==> src/rtl/uart_mmio_ctrl.sv <==
// Memory-mapped UART controller: status/RX/TX registers, TX/RX FIFOs and the TX handshake FSM.
// Optional build macro UART_RX_OVERRUN_EN: always-ready RX with sticky overrun flag instead of back-pressure.
module uart_mmio_ctrl #(
    parameter int TX_DEPTH = 8,
    parameter int RX_DEPTH = 8
) (
    input  logic        Clock,
    input  logic        Reset,
    input  logic [31:0] Addr,
    input  logic [31:0] WData,
    input  logic        WE,
    input  logic        RE,
    output logic [31:0] RData,
    output logic [7:0]  DataIn,
    output logic        DataInValid,
    input  logic        DataInReady,
    input  logic [7:0]  DataOut,
    input  logic        DataOutValid,
    output logic        DataOutReady
);
    localparam int TX_PW = $clog2(TX_DEPTH);
    localparam int TX_CW = TX_PW + 1;
    localparam int RX_PW = $clog2(RX_DEPTH);
    localparam int RX_CW = RX_PW + 1;

    localparam logic [31:0] ADDR_STAT = 32'h8000_0000;
    localparam logic [31:0] ADDR_RX   = 32'h8000_0004;
    localparam logic [31:0] ADDR_TX   = 32'h8000_0008;

    localparam logic [TX_CW-1:0] TX_FULL_CNT = TX_CW'(TX_DEPTH);
    localparam logic [TX_CW-1:0] TX_CNT_ONE  = TX_CW'(1);
    localparam logic [TX_PW-1:0] TX_PTR_ONE  = TX_PW'(1);
    localparam logic [RX_CW-1:0] RX_FULL_CNT = RX_CW'(RX_DEPTH);
    localparam logic [RX_CW-1:0] RX_CNT_ONE  = RX_CW'(1);
    localparam logic [RX_PW-1:0] RX_PTR_ONE  = RX_PW'(1);

    typedef enum logic [0:0] {
        TX_IDLE = 1'b0,
        TX_SEND = 1'b1
    } tx_state_t;

    logic             sel_stat_s, sel_rx_s, sel_tx_s;
    logic [7:0]       tx_mem_r [TX_DEPTH];
    logic [TX_PW-1:0] tx_wr_ptr_r, tx_rd_ptr_r;
    logic [TX_CW-1:0] tx_cnt_r;
    logic             tx_push_s, tx_pop_s, tx_full_s, tx_empty_s;
    logic [7:0]       rx_mem_r [RX_DEPTH];
    logic [RX_PW-1:0] rx_wr_ptr_r, rx_rd_ptr_r;
    logic [RX_CW-1:0] rx_cnt_r;
    logic             rx_push_s, rx_pop_s, rx_full_s, rx_empty_s;
    tx_state_t        tx_state_r, tx_state_s;
    logic [7:0]       hold_r;
    logic             ovr_s;
    logic             unused_s;

    assign sel_stat_s = (Addr == ADDR_STAT);
    assign sel_rx_s   = (Addr == ADDR_RX);
    assign sel_tx_s   = (Addr == ADDR_TX);
    assign tx_full_s  = (tx_cnt_r == TX_FULL_CNT);
    assign tx_empty_s = (tx_cnt_r == {TX_CW{1'b0}});
    assign rx_full_s  = (rx_cnt_r == RX_FULL_CNT);
    assign rx_empty_s = (rx_cnt_r == {RX_CW{1'b0}});
    assign unused_s   = ^WData[31:8];

    // A pop in the same cycle frees the slot, so a push at full is still accepted.
    assign tx_push_s  = WE && sel_tx_s && (!tx_full_s || tx_pop_s);
    assign rx_pop_s   = RE && sel_rx_s && !rx_empty_s;

    assign DataIn      = hold_r;
    assign DataInValid = (tx_state_r == TX_SEND);

`ifdef UART_RX_OVERRUN_EN
    logic ovr_r;
    logic ovr_set_s;

    assign DataOutReady = 1'b1;
    assign rx_push_s    = DataOutValid && (!rx_full_s || rx_pop_s);
    assign ovr_set_s    = DataOutValid && rx_full_s && !rx_pop_s;
    assign ovr_s        = ovr_r;

    // Sticky overrun flag; a fresh overrun beats the clearing status read.
    always_ff @(posedge Clock) begin
        if (Reset) begin
            ovr_r <= 1'b0;
        end else if (ovr_set_s) begin
            ovr_r <= 1'b1;
        end else if (RE && sel_stat_s) begin
            ovr_r <= 1'b0;
        end
    end
`else
    assign DataOutReady = !rx_full_s;
    assign rx_push_s    = DataOutValid && DataOutReady;
    assign ovr_s        = 1'b0;
`endif

    // TX FIFO storage.
    always_ff @(posedge Clock) begin
        if (tx_push_s) tx_mem_r[tx_wr_ptr_r] <= WData[7:0];
    end

    // TX FIFO pointers and occupancy.
    always_ff @(posedge Clock) begin
        if (Reset) begin
            tx_wr_ptr_r <= {TX_PW{1'b0}};
            tx_rd_ptr_r <= {TX_PW{1'b0}};
            tx_cnt_r    <= {TX_CW{1'b0}};
        end else begin
            if (tx_push_s) tx_wr_ptr_r <= tx_wr_ptr_r + TX_PTR_ONE;
            if (tx_pop_s)  tx_rd_ptr_r <= tx_rd_ptr_r + TX_PTR_ONE;
            case ({tx_push_s, tx_pop_s})
                2'b10:   tx_cnt_r <= tx_cnt_r + TX_CNT_ONE;
                2'b01:   tx_cnt_r <= tx_cnt_r - TX_CNT_ONE;
                default: tx_cnt_r <= tx_cnt_r;
            endcase
        end
    end

    // RX FIFO storage.
    always_ff @(posedge Clock) begin
        if (rx_push_s) rx_mem_r[rx_wr_ptr_r] <= DataOut;
    end

    // RX FIFO pointers and occupancy.
    always_ff @(posedge Clock) begin
        if (Reset) begin
            rx_wr_ptr_r <= {RX_PW{1'b0}};
            rx_rd_ptr_r <= {RX_PW{1'b0}};
            rx_cnt_r    <= {RX_CW{1'b0}};
        end else begin
            if (rx_push_s) rx_wr_ptr_r <= rx_wr_ptr_r + RX_PTR_ONE;
            if (rx_pop_s)  rx_rd_ptr_r <= rx_rd_ptr_r + RX_PTR_ONE;
            case ({rx_push_s, rx_pop_s})
                2'b10:   rx_cnt_r <= rx_cnt_r + RX_CNT_ONE;
                2'b01:   rx_cnt_r <= rx_cnt_r - RX_CNT_ONE;
                default: rx_cnt_r <= rx_cnt_r;
            endcase
        end
    end

    // TX FSM state and the hold register that keeps DataIn stable during SEND.
    always_ff @(posedge Clock) begin
        if (Reset) begin
            tx_state_r <= TX_IDLE;
            hold_r     <= 8'h00;
        end else begin
            tx_state_r <= tx_state_s;
            if (tx_pop_s) hold_r <= tx_mem_r[tx_rd_ptr_r];
        end
    end

    // TX FSM next state and FIFO pop.
    always_comb begin
        tx_state_s = tx_state_r;
        tx_pop_s   = 1'b0;
        case (tx_state_r)
            TX_IDLE: begin
                if (!tx_empty_s) begin
                    tx_pop_s   = 1'b1;
                    tx_state_s = TX_SEND;
                end else begin
                    tx_state_s = TX_IDLE;
                end
            end
            TX_SEND: begin
                if (DataInReady) begin
                    tx_state_s = TX_IDLE;
                end else begin
                    tx_state_s = TX_SEND;
                end
            end
            default: tx_state_s = TX_IDLE;
        endcase
    end

    // Load data decode; unmapped or write-only addresses read as zero.
    always_comb begin
        RData = 32'h0000_0000;
        if (sel_stat_s) begin
            RData = {29'h0000_0000, ovr_s, !rx_empty_s, !tx_full_s};
        end else if (sel_rx_s && !rx_empty_s) begin
            RData = {24'h00_0000, rx_mem_r[rx_rd_ptr_r]};
        end else begin
            RData = 32'h0000_0000;
        end
    end
endmodule
==> config.mk <==
export PLATFORM = asap7
export DESIGN_NAME = uart_mmio_ctrl
export DESIGN_NICKNAME = d
export VERILOG_FILES = /design/src/rtl/uart_mmio_ctrl.sv
export SDC_FILE = /design/constraint.sdc
export NUM_CORES = 1
export LEC_CHECK = 0
export ABC_CLOCK_PERIOD_IN_PS = 596
export BUFFER_PORTS_ARGS = -buffer_cell BUFx2_ASAP7_75t_R
export CORE_ASPECT_RATIO = 0.5
export CORE_MARGIN = 1
export CORE_UTILIZATION = 30
export CORNER = TC
export CTS_CLUSTER_SIZE = 25
export DETAILED_ROUTE_END_ITERATION = 12
export PLACE_DENSITY = 0.57
export SLEW_MARGIN = 15
export SYNTH_ARGS = -nofsm -noshare
export SYNTH_HDL_FRONTEND = slang
export SYNTH_SLANG_ARGS = --single-unit
==> constraint.sdc <==
# times in ps, capacitances in fF
create_clock -name Clock -period 596 [get_ports Clock]
set_clock_uncertainty 20 [all_clocks]
set_input_delay 119.2 -clock Clock [delete_from_list [all_inputs] [get_ports Clock]]
set_output_delay 119.2 -clock Clock [all_outputs]
set_load 5 [all_outputs]
## Word level (Yosys, flattened, before mapping)

Memory sizes are Yosys's and may differ from the RTL's. A register that Yosys moved wholly into a read port is not among the register bits.
Index checks and enable logic that the tools add are counted.
Widths: inputs -> output; s select.

| operators by class | value |
|---|---|
| add/sub/neg operators | 8 |
| $mul | 0 |
| divide/modulo/power cells | 0 |
| $lt $le $gt $ge | 0 |
| eq/ne operators | 9 |
| shift-type cells | 0 |
| muxes and demuxes | 14 |
| bitwise operators | 1 |
| reductions and logical operators | 14 |

Operator list:

| operator | number |
|---|---|
| $eq 32x32->1 const B | 3 |
| $mux 8 | 2 |
| $pmux 4 s2 | 2 |
| $add 3x1->3 const B | 4 |
| $add 4x1->4 const B | 2 |
| $eq 4x4->1 const B | 2 |
| $logic_not 4->1 | 2 |
| $sub 4x1->4 const B | 2 |
| $mux 1 | 7 |
| $logic_and 1x1->1 | 6 |
| $mux 3 | 2 |
| $eq 2x1->1 const B | 2 |
| $eq 2x2->1 const B | 2 |
| $reduce_bool 2->1 | 2 |
| $logic_not 1->1 | 3 |
| $pmux 1 s2 | 1 |
| $logic_or 1x1->1 | 1 |
| $not 1->1 | 1 |

| storage, ports and cells | value |
|---|---|
| bits in registers | 21 |
| latch bits | 0 |
| RAM bits | 128 |
| ROM bits | 0 |
| input port bits | 78 |
| output and inout bits | 42 |
| memories kept | 2 |

Memories:

| name | depth | width | rd ports | clocked after memory_dff | write ports | line | RTL |
|---|---|---|---|---|---|---|---|
| rx_mem_r | 8 | 8 | 1 | 1 | 1 | 47 | `logic [7:0] rx_mem_r [RX_DEPTH];` |
| tx_mem_r | 8 | 8 | 1 | 1 | 1 | 43 | `logic [7:0] tx_mem_r [TX_DEPTH];` |

## Longest topological paths before layout

Gate-level depths: netlist of run 1.

| depth | value |
|---|---|
| depth after elaboration | 7 |
| depth in mapped cells | 12 |
| gate-level depth less buffers | 11 |

## Worst setup path after synthesis of run 1

Ideal clock, no wire load.

| path | value |
|---|---|
| kind | input to register |
| start point | in Addr[14] |
| end point | reg tx_cnt_r[3] |
| arrival time | 481.8 ps |
| required time | 556.5 ps |
| slack | 74.7 ps |
| stages on the path | 12 |
| path through | OR4x1 OR5x1 OR5x2 BUFx2 NAND2x1 INVx1 FAx1 FAx1 INVx1 OR3x1 AND4x1 AO21x1 |

| between the ends | value |
|---|---|
| word-level cells in the longest chain between the ends | 5 |
| elaborated cells between the ends (all ways) | 7 |

Ends and longest elaborated chain:

| element | line | RTL |
|---|---|---|
| start, declared | 9 | `input logic [31:0] Addr,` |
| $eq 32x32->1 (*) | 58 | `assign sel_tx_s = (Addr == ADDR_TX);` |
| $logic_and 1x1->1 (*) (2 in series) | 66 | `assign tx_push_s = WE && sel_tx_s && (!tx_full_s \|\| tx_pop_s);` |
| $eq 2x1->1 or $eq 2x2->1 (tied branches) | 111 | `case ({tx_push_s, tx_pop_s})` |
| $pmux 4 s2 or $reduce_bool 2->1 (tied branches) | n/a |  |
| end signal, assigned | 112 | `2'b10: tx_cnt_r <= tx_cnt_r + TX_CNT_ONE;` |
| end signal, assigned | 113 | `2'b01: tx_cnt_r <= tx_cnt_r - TX_CNT_ONE;` |
| end signal, assigned | 114 | `default: tx_cnt_r <= tx_cnt_r;` |
| end, declared | 45 | `logic [TX_CW-1:0] tx_cnt_r;` |

Mark *: on every way between the ends. The rest lies on a longest branch, timed or not.
A chain may end at the register's enable or synchronous reset.

## Final worst setup path of run 1

| path | value |
|---|---|
| start point | in Addr[1] |
| end point | out RData[1] |

| between the ends | value |
|---|---|
| word-level cells in the longest chain between the ends | 4 |
| elaborated cells between the ends (all ways) | 5 |

Ends and longest elaborated chain:

| element | line | RTL |
|---|---|---|
| $eq 32x32->1 | 57 | `assign sel_rx_s = (Addr == ADDR_RX);` |
| $logic_and 1x1->1 | 181 | `end else if (sel_rx_s && !rx_empty_s) begin` |
| $mux 8 | 181 |  |
| $mux 8 (*) | 179 | `if (sel_stat_s) begin` |
| end, declared | 13 | `output logic [31:0] RData,` |

Marks and branches as above.

==> run summary, run 1 <==
OUTCOME
---------------------------------------------------------------------------------------
Outcome                                                                    complete, no violations

ROUTING
---------------------------------------------------------------------------------------
Number of violations reported at the end of detailed-routing iteration 0            174
Top layer used by detailed routing                                                   M5
Remaining number of nets flagged by the antenna check after routing                   0
Number of design rule violations left after detail routing                            0
Vias                                                                               7561
DRT M2 WL                                                                        981 um
Drt wl/cell                                                                    2.073 um
Vias per cell                                                                     6.982
Drt pass-1 iters                                                                      4
M3 Wirelength                                                                   1013 um
Routed wire length                                                              2245 um
Wire length on M4                                                                148 um

STA
---------------------------------------------------------------------------------------
Count of final hold-check violations                                                  0
Slew Limit Headroom                                                              0.2950
RSZ-0062 raised after global routing                                                 no
Setup TNS after final layout                                                       0 ps
Transition at the pin with the smallest max-transition slack                   225.6 ps
Max-slew violation count                                                              0
Total of endpoints with negative setup slack in the final report                      0
Minimum period implied by the final worst setup slack                          538.1 ps
Part of the cycle the worst path needs                                           0.9028
Highest attainable clock frequency                                            1.858 GHz

WORST SETUP PATH
---------------------------------------------------------------------------------------
RR Startpoint                                                              tx_cnt_r[2]$_SDFFE_PP0P_
Capture point of the worst reg-to-reg path                                 tx_cnt_r[3]$_SDFFE_PP0P_
Worst R2R Path Depth                                                                 11
Crit path capture type                                                     primary output
Critical path launch point type                                            primary input
Worst R2R Setup Slack                                                            169 ps
Arrival time reported for the critical path endpoint                             399 ps
Req. time, crit path                                                             457 ps
Biggest fanout along the worst timing path                                            8
Crit Path Category                                                         primary input to primary output

CLOCK NETWORK
---------------------------------------------------------------------------------------
Number of buffers inserted to repair setup after CTS                                  0
Clk root buf                                                               BUFx8_ASAP7_75t_R
Sinks on the clock net                                                              160
Buffers from clock root to sink, at most                                              2
Number of hold buffers added after cts                                                0
Clock Latency Late Sink                                                           80 ps
Worst-path clk slew                                                               12 ps
CTS tree                                                                           done
CTS Buf Count                                                                        17
H-tree Lvls                                                                           4
Resized cells post-CTS                                                                0

PLACEMENT
---------------------------------------------------------------------------------------
Number of buffers added on ports                                                     71
Routability congestion estimate                                                  0.5406
DPL Wire Length                                                                 1445 um

HOLD PATH
---------------------------------------------------------------------------------------
Worst hold stages                                                                     2
Type of the tightest min-delay check                                       register to register
WHS Endpoint                                                               tx_mem_r[6][1]$_DFFE_PP_
Worst hold path startpoint                                                 tx_mem_r[6][1]$_DFFE_PP_

FLOW RUN
---------------------------------------------------------------------------------------
Number of maximum-capacitance violations                                              0

LAYOUT
---------------------------------------------------------------------------------------
Final #Nets                                                                        1025
Antenna Cells                                                                         0
P&R area growth vs syn                                                           8.007%
Fraction of layout cells with a size suffix above 1                              0.3187

LOGIC SYNTHESIS
---------------------------------------------------------------------------------------
Share of synthesized flip-flops with an asynchronous set or reset                     0
Top cells by area, synth                                                   DFFHQNx1_ASAP7_75t_R, NAND2x1_ASAP7_75t_R, OA21x2_ASAP7_75t_R, OA211x2_ASAP7_75t_R, AO21x1_ASAP7_75t_R
Post-synthesis cell type count                                                       32
Post-synthesis cell type with the largest combined area                    DFFHQNx1_ASAP7_75t_R
Post-Synthesis Cells                                                                918
Ranking of synthesized cells by instance count                             DFFHQNx1_ASAP7_75t_R, NAND2x1_ASAP7_75t_R, INVx1_ASAP7_75t_R, OA21x2_ASAP7_75t_R, BUFx2_ASAP7_75t_R
Part of the Yosys area used for sequential elements                              0.4060
Post-synth top area share                                                        0.4060
Synthesized area                                                            114.9 sq um
Leading cell type by number of instances after synthesis                   DFFHQNx1_ASAP7_75t_R
Most common flop cell mapped by yosys                                      DFFHQNx1_ASAP7_75t_R
Synthesis-stage register bit count                                                  160
Average instance area after synthesis                                      0.1252 sq um
Syn. warnings                                                                         1

POWER
---------------------------------------------------------------------------------------
Share of total power in combinational logic                                       0.248
Portion of total power attributed to sequential cells                             0.403
Switching Power                                                               0.3190 mW
Maximum vdd ir drop                                                            2.732 mV
Switching share of power                                                         0.2957
Power per Cell Area                                                        8691 mW/mm^2
Leakage power figure                                                           117.1 nW
Part of the power in the clock network                                            0.348
Internal Power                                                                0.7595 mW
Post-route total power                                                         1.079 mW

GLOBAL ROUTE
---------------------------------------------------------------------------------------
GRT Overall Usage                                                               0.05940
Pin count of the biggest net entering global routing                                 52
GRT overflow                                                                          0
Wire length of the first global-routing pass                                    3508 um
Number of global-route vias before repair                                          7013

FLOORPLAN
---------------------------------------------------------------------------------------
Area inside the core boundary                                               373.2 sq um
Height of the die                                                              15.84 um
Top Ports                                                                           120
Row Count                                                                            50
Die boundary width                                                             29.68 um
Initial core utilization                                                         0.3079
Overall die area                                                            470.1 sq um

critical path: stages:
cell and delay [ps]:
BUFx2_ASAP7_75t_R 15, OR4x1_ASAP7_75t_R 36, OR5x1_ASAP7_75t_R 66, NOR3x1_ASAP7_75t_R 25, AND4x1_ASAP7_75t_R 61, AO32x1_ASAP7_75t_R 42
BUFx2_ASAP7_75t_R 31
cell type report:
class                      instances  area [sq um]
clock inverter                     7        0.5686
tie                               24         1.050
sequential                       160         46.69
tap                              126         3.674
timing repair buffer              74         5.497
clock buffer                      25         6.619
inverter                          93         4.068
fill                            1705         249.1
multi-input combinational        574         55.94
flip-flops by register name, indices dropped and copies added, names as in the netlist, named ones only:
| signal | cells |
|---|---|
| DataInValid | 1 |
| DataIn | 8 |
| rx_wr_ptr_r | 3 |
| tx_mem_r | 64 |
| rx_cnt_r | 4 |
| tx_wr_ptr_r | 3 |
| rx_rd_ptr_r | 3 |
| tx_rd_ptr_r | 3 |
| tx_cnt_r | 4 |
| rx_mem_r | 64 |
stage by stage:
step / std cells / cell area [sq um] / util / worst slack (ps) / hold slack, ps
CTS: 1083 / 124.1 / 0.3325 / 57.10 / 44.76
finish: 1083 / 124.1 / 0.3325 / 57.92 / 44.59
global placement: 1051 / 116.9 / 0.3132 / 53.84 / 44.22
global route: 1083 / 124.1 / 0.3325 / 50.14 / 46.32
floorplan: 941 / 115.9 / - / 74.71 / 42.52
detailed placement: 1051 / 116.9 / 0.3132 / 53.09 / 44.05
metal layers:
metal | global-route usage | up-vias
M7 | 0 | -
M6 | 0 | 0
M5 | 0.02195 | 0
M4 | 0.01703 | 107
M3 | 0.1147 | 354
M2 | 0.1364 | 4075
M1 | - | 3025
cells by family (layout without fill, tap and decap cells):
kind of cell,Yosys count,count (layout),share of synthesized area
other,1,24,0.0003807
adder cells (fa/ha/maj),3,3,0.005329
flip-flops,160,160,0.4060
buffers and inverters,183,199,0.1067
XOR/XNOR,9,9,0.01269
AND/OR/NAND/NOR,329,329,0.2600
AO/OA/AOI/OAI,233,233,0.2089
layout by cell type, fill, tap and decap left out, types with 4 or more instances in the layout:
master,count
DFFHQNx1_ASAP7_75t_R,158
NAND2x1_ASAP7_75t_R,148
INVx1_ASAP7_75t_R,93
OA21x2_ASAP7_75t_R,90
BUFx2_ASAP7_75t_R,77
AO21x1_ASAP7_75t_R,68
NOR2x1_ASAP7_75t_R,60
OA211x2_ASAP7_75t_R,59
OR3x1_ASAP7_75t_R,31
AND2x2_ASAP7_75t_R,26
TIELOx1_ASAP7_75t_R,24
AND3x1_ASAP7_75t_R,18
OR4x1_ASAP7_75t_R,16
BUFx16f_ASAP7_75t_R,16
AOI21x1_ASAP7_75t_R,10
OR2x2_ASAP7_75t_R,8
AND4x1_ASAP7_75t_R,7
XNOR2x2_ASAP7_75t_R,7
INVx3_ASAP7_75t_R,5
NAND3x1_ASAP7_75t_R,4
OR5x2_ASAP7_75t_R,4
worst max-delay path by stage:
stage / startpoint / end / slack (ps) / depth (start not counted)
floorplan: Addr[14] / tx_cnt_r[3]$_SDFFE_PP0P_ / 75 / 12
detailed placement: Addr[14] / tx_cnt_r[3]$_SDFFE_PP0P_ / 53 / 12
CTS: Addr[1] / RData[0] / 57 / 7
global route: Addr[1] / RData[1] / 50 / 7
global placement: Addr[14] / tx_cnt_r[3]$_SDFFE_PP0P_ / 54 / 12
finish: Addr[1] / RData[1] / 58 / 7
power groups by stage:
stage / clock network [mW] / registers (mW) / logic [mW]
2_1_floorplan: 0 / 0.435 / 0.241
3_3_place_gp: 0 / 0.444 / 0.267
3_5_place_dp: 0 / 0.444 / 0.268
4_1_cts: 0.380 / 0.435 / 0.270
5_1_grt: 0.391 / 0.438 / 0.283
6_report: 0.376 / 0.435 / 0.268
(Power assumes the default switching activity.)
==> run 2: changes to the inputs <==
ABC_CLOCK_PERIOD_IN_PS = 520   (was 596)
clock period = 520 ps   (was 596 ps; I/O delays follow)
==> run 2 against run 1 <==
Global-route usage decreased by 0.088 points. Non-clock buffer count is 12 higher. Largest power group is now the clock network. Clock power is 46% higher. Die area stayed put. First-iteration DRC count stayed put. Total power increased by 26%. Via count about the same. Worst hold slack got worse by 10 ps. Critical endpoint is now RData[0].
==> run summary, run 2 (synthesis results as in run 1) <==
POWER
---------------------------------------------------------------------------------------
Portion of total power attributed to sequential cells                             0.367   was 0.403
Leakage power figure                                                           123.5 nW   was 117.1 nW
Power per Cell Area                                                        10650 mW/mm^2   was 8691 mW/mm^2
Post-route total power                                                         1.358 mW   was 1.079 mW
Part of the power in the clock network                                            0.404   was 0.348
Switching share of power                                                         0.2746   was 0.2957
Share of total power in combinational logic                                       0.229   was 0.248
Internal Power                                                                0.9848 mW   was 0.7595 mW
Switching Power                                                               0.3729 mW   was 0.3190 mW
Maximum vdd ir drop                                                            2.711 mV   was 2.732 mV

STA
---------------------------------------------------------------------------------------
RSZ-0062 raised after global routing                                                 no   unchanged
Max-slew violation count                                                              0   unchanged
Setup TNS after final layout                                                       0 ps   unchanged
Total of endpoints with negative setup slack in the final report                      0   unchanged
Count of final hold-check violations                                                  0   unchanged
Transition at the pin with the smallest max-transition slack                   216.9 ps   was 225.6 ps
Part of the cycle the worst path needs                                           0.9691
Slew Limit Headroom                                                              0.3222   was 0.2950
Highest attainable clock frequency                                            1.984 GHz
Minimum period implied by the final worst setup slack                          503.9 ps

LAYOUT
---------------------------------------------------------------------------------------
Final #Nets                                                                        1037   was 1025
Most frequent cells in the layout                                          DFFHQNx1_ASAP7_75t_R, NAND2x1_ASAP7_75t_R, INVx1_ASAP7_75t_R   unchanged
Multi-input gate area                                                       55.94 sq um   unchanged
Reg area                                                                    46.70 sq um   was 46.69 sq um
Layout filler cell count                                                           1736   was 1705
P&R area growth vs syn                                                           10.91%   was 8.007%
Antenna Cells                                                                         0   unchanged
Most frequent standard cell in the layout excluding fill and tap cells     DFFHQNx1_ASAP7_75t_R   unchanged
Fraction of layout cells with a size suffix above 1                              0.3271   was 0.3187

CLOCK NETWORK
---------------------------------------------------------------------------------------
CTS tree                                                                           done   unchanged
Buffers from clock root to sink, at most                                              2   unchanged
Clk root buf                                                               BUFx8_ASAP7_75t_R   unchanged
H-tree Lvls                                                                           4   unchanged
CTS Buf Count                                                                        17   unchanged
Worst-path clk slew                                                               14 ps   was 12 ps
Clock Latency Late Sink                                                           79 ps   was 80 ps
Sinks on the clock net                                                              160   unchanged

ROUTING
---------------------------------------------------------------------------------------
Number of violations reported at the end of detailed-routing iteration 0            174   unchanged
Vias per cell                                                                     6.901   was 6.982
Drt wl/cell                                                                    2.029 um   was 2.073 um
Vias                                                                               7557   was 7561
Routed wire length                                                              2222 um   was 2245 um
Drt pass-1 iters                                                                      4   unchanged
Number of design rule violations left after detail routing                            0   unchanged
Remaining number of nets flagged by the antenna check after routing                   0   unchanged

GLOBAL ROUTE
---------------------------------------------------------------------------------------
Global-route M3 utilization                                                      0.1142   was 0.1147
Grt M4 use                                                                      0.01606   was 0.01703
Fraction of M2 tracks used by global routing                                     0.1337   was 0.1364
Wire length of the first global-routing pass                                    3498 um   was 3508 um
GRT Overall Usage                                                               0.05852   was 0.05940
Pin count of the biggest net entering global routing                                 52   unchanged
Most heavily used metal layer in global routing                                      M2   unchanged
Number of global-route vias before repair                                          7168   was 7013
GRT overflow                                                                          0   unchanged

WORST SETUP PATH
---------------------------------------------------------------------------------------
Capture point of the worst reg-to-reg path                                 tx_cnt_r[3]$_SDFFE_PP0P_   unchanged
Worst R2R Path Depth                                                                 11   unchanged
RR Startpoint                                                              tx_cnt_r[2]$_SDFFE_PP0P_   unchanged
Crit path capture type                                                     primary output   unchanged
Critical path launch point type                                            primary input   unchanged
Biggest fanout along the worst timing path                                            8   unchanged
Worst R2R Setup Slack                                                            112 ps   was 169 ps
Critical path startpoint                                                       Addr[14]   was Addr[1]
Req. time, crit path                                                             396 ps   was 457 ps
Arrival time reported for the critical path endpoint                             380 ps   was 399 ps
Crit Path Category                                                         primary input to primary output   unchanged

PLACEMENT
---------------------------------------------------------------------------------------
Routability congestion estimate                                                  0.5336   was 0.5406
DPL Wire Length                                                                 1467 um   was 1445 um
Number of buffers added on ports                                                     71   unchanged

FLOORPLAN
---------------------------------------------------------------------------------------
Initial core utilization                                                         0.3079   unchanged
Height of the die                                                              15.84 um   unchanged
Row Count                                                                            50   unchanged
Die boundary width                                                             29.68 um   unchanged
Top Ports                                                                           120   unchanged
Area inside the core boundary                                               373.2 sq um   unchanged
Overall die area                                                            470.1 sq um   unchanged

HOLD PATH
---------------------------------------------------------------------------------------
Type of the tightest min-delay check                                       primary input to register   was register to register
WHS Endpoint                                                               DataInValid$_SDFF_PP0_   was tx_mem_r[6][1]$_DFFE_PP_
Worst hold stages                                                                     3   was 2
Worst hold path startpoint                                                  DataInReady   was tx_mem_r[6][1]$_DFFE_PP_

OUTCOME
---------------------------------------------------------------------------------------
Outcome                                                                    complete, no violations   unchanged

FLOW RUN
---------------------------------------------------------------------------------------
Number of maximum-capacitance violations                                              0   unchanged

## run 2: cell count changes in the layout (fill, tap and decap cells not counted), moves of 3 or more
cell / before / now
BUFx3_ASAP7_75t_R: 2 / 14
BUFx2_ASAP7_75t_R: 77 / 72
BUFx24_ASAP7_75t_R: 2 / 7
INVx3_ASAP7_75t_R: 5 / 1
BUFx10_ASAP7_75t_R: 0 / 3
## run 2: worst max-delay path: stages
cell and delay [ps]:
BUFx2_ASAP7_75t_R 15, OR4x1_ASAP7_75t_R 36, OR5x1_ASAP7_75t_R 65, NOR3x1_ASAP7_75t_R 24, AND4x1_ASAP7_75t_R 60, AO32x1_ASAP7_75t_R 42
BUFx2_ASAP7_75t_R 31
## run 2: worst max-delay path by stage
stage / to / slack [ps] / cells after the start
finish: RData[0] / 16 / 7
global route: RData[0] / 9 / 7
CTS: RData[2] / 14 / 6
detailed placement: tx_cnt_r[3]$_SDFFE_PP0P_ / 14 / 12
global placement: tx_cnt_r[3]$_SDFFE_PP0P_ / 17 / 12
floorplan: tx_cnt_r[3]$_SDFFE_PP0P_ / 14 / 12
## run 2: layout make-up
cell class | instances | area share
Clock inverter | 3 | 0.002288
Tie cell | 24 | 0.008237
Timing Repair Buffer | 86 | 0.05137
Clock buffer | 29 | 0.07196
Sequential cell | 160 | 0.3664
Inverter | 93 | 0.03192
Multi-Input combinational cell | 574 | 0.4390
Tap cell | 126 | 0.02883
## run 2: power by group through the flow
stage | combinational [mW] | clock [mW] | sequential (mW)
2_1_floorplan | 0.276 | 0 | 0.498
3_3_place_gp | 0.310 | 0 | 0.508
3_5_place_dp | 0.312 | 0 | 0.509
4_1_cts | 0.314 | 0.553 | 0.499
5_1_grt | 0.328 | 0.565 | 0.501
6_report | 0.312 | 0.548 | 0.498
## run 2: metal layers
layer / vias to the layer above / wire length [um]
M1: 3049 / -
M2: 4085 / 959
M3: 322 / 1033
M4: 101 / 132
M5: 0 / 96
M6: 0 / 0
M7: - / 0
## run 2: timing repair
item                                    4_1_cts  5_1_grt
resized for setup                             0        1
endpoints found under the setup margin        0        1
hold endpoints to repair                      0        0
hold buffers                                  0        0
setup buffers                                 0        0
## run 2: per-stage QoR
step                      std cells    util  worst slack, ps  hold slack, ps  area, sq um
after global routing           1095  0.3414            8.937           31.62        127.4
after floorplan                 941       -            13.91           42.52        115.9
after CTS                      1095  0.3414            13.53           31.72        127.4
final                          1095  0.3414            16.06           34.63        127.4
after global placement         1063  0.3161            17.35           44.28        118.0
after detailed placement       1063  0.3161            13.79           44.16        118.0
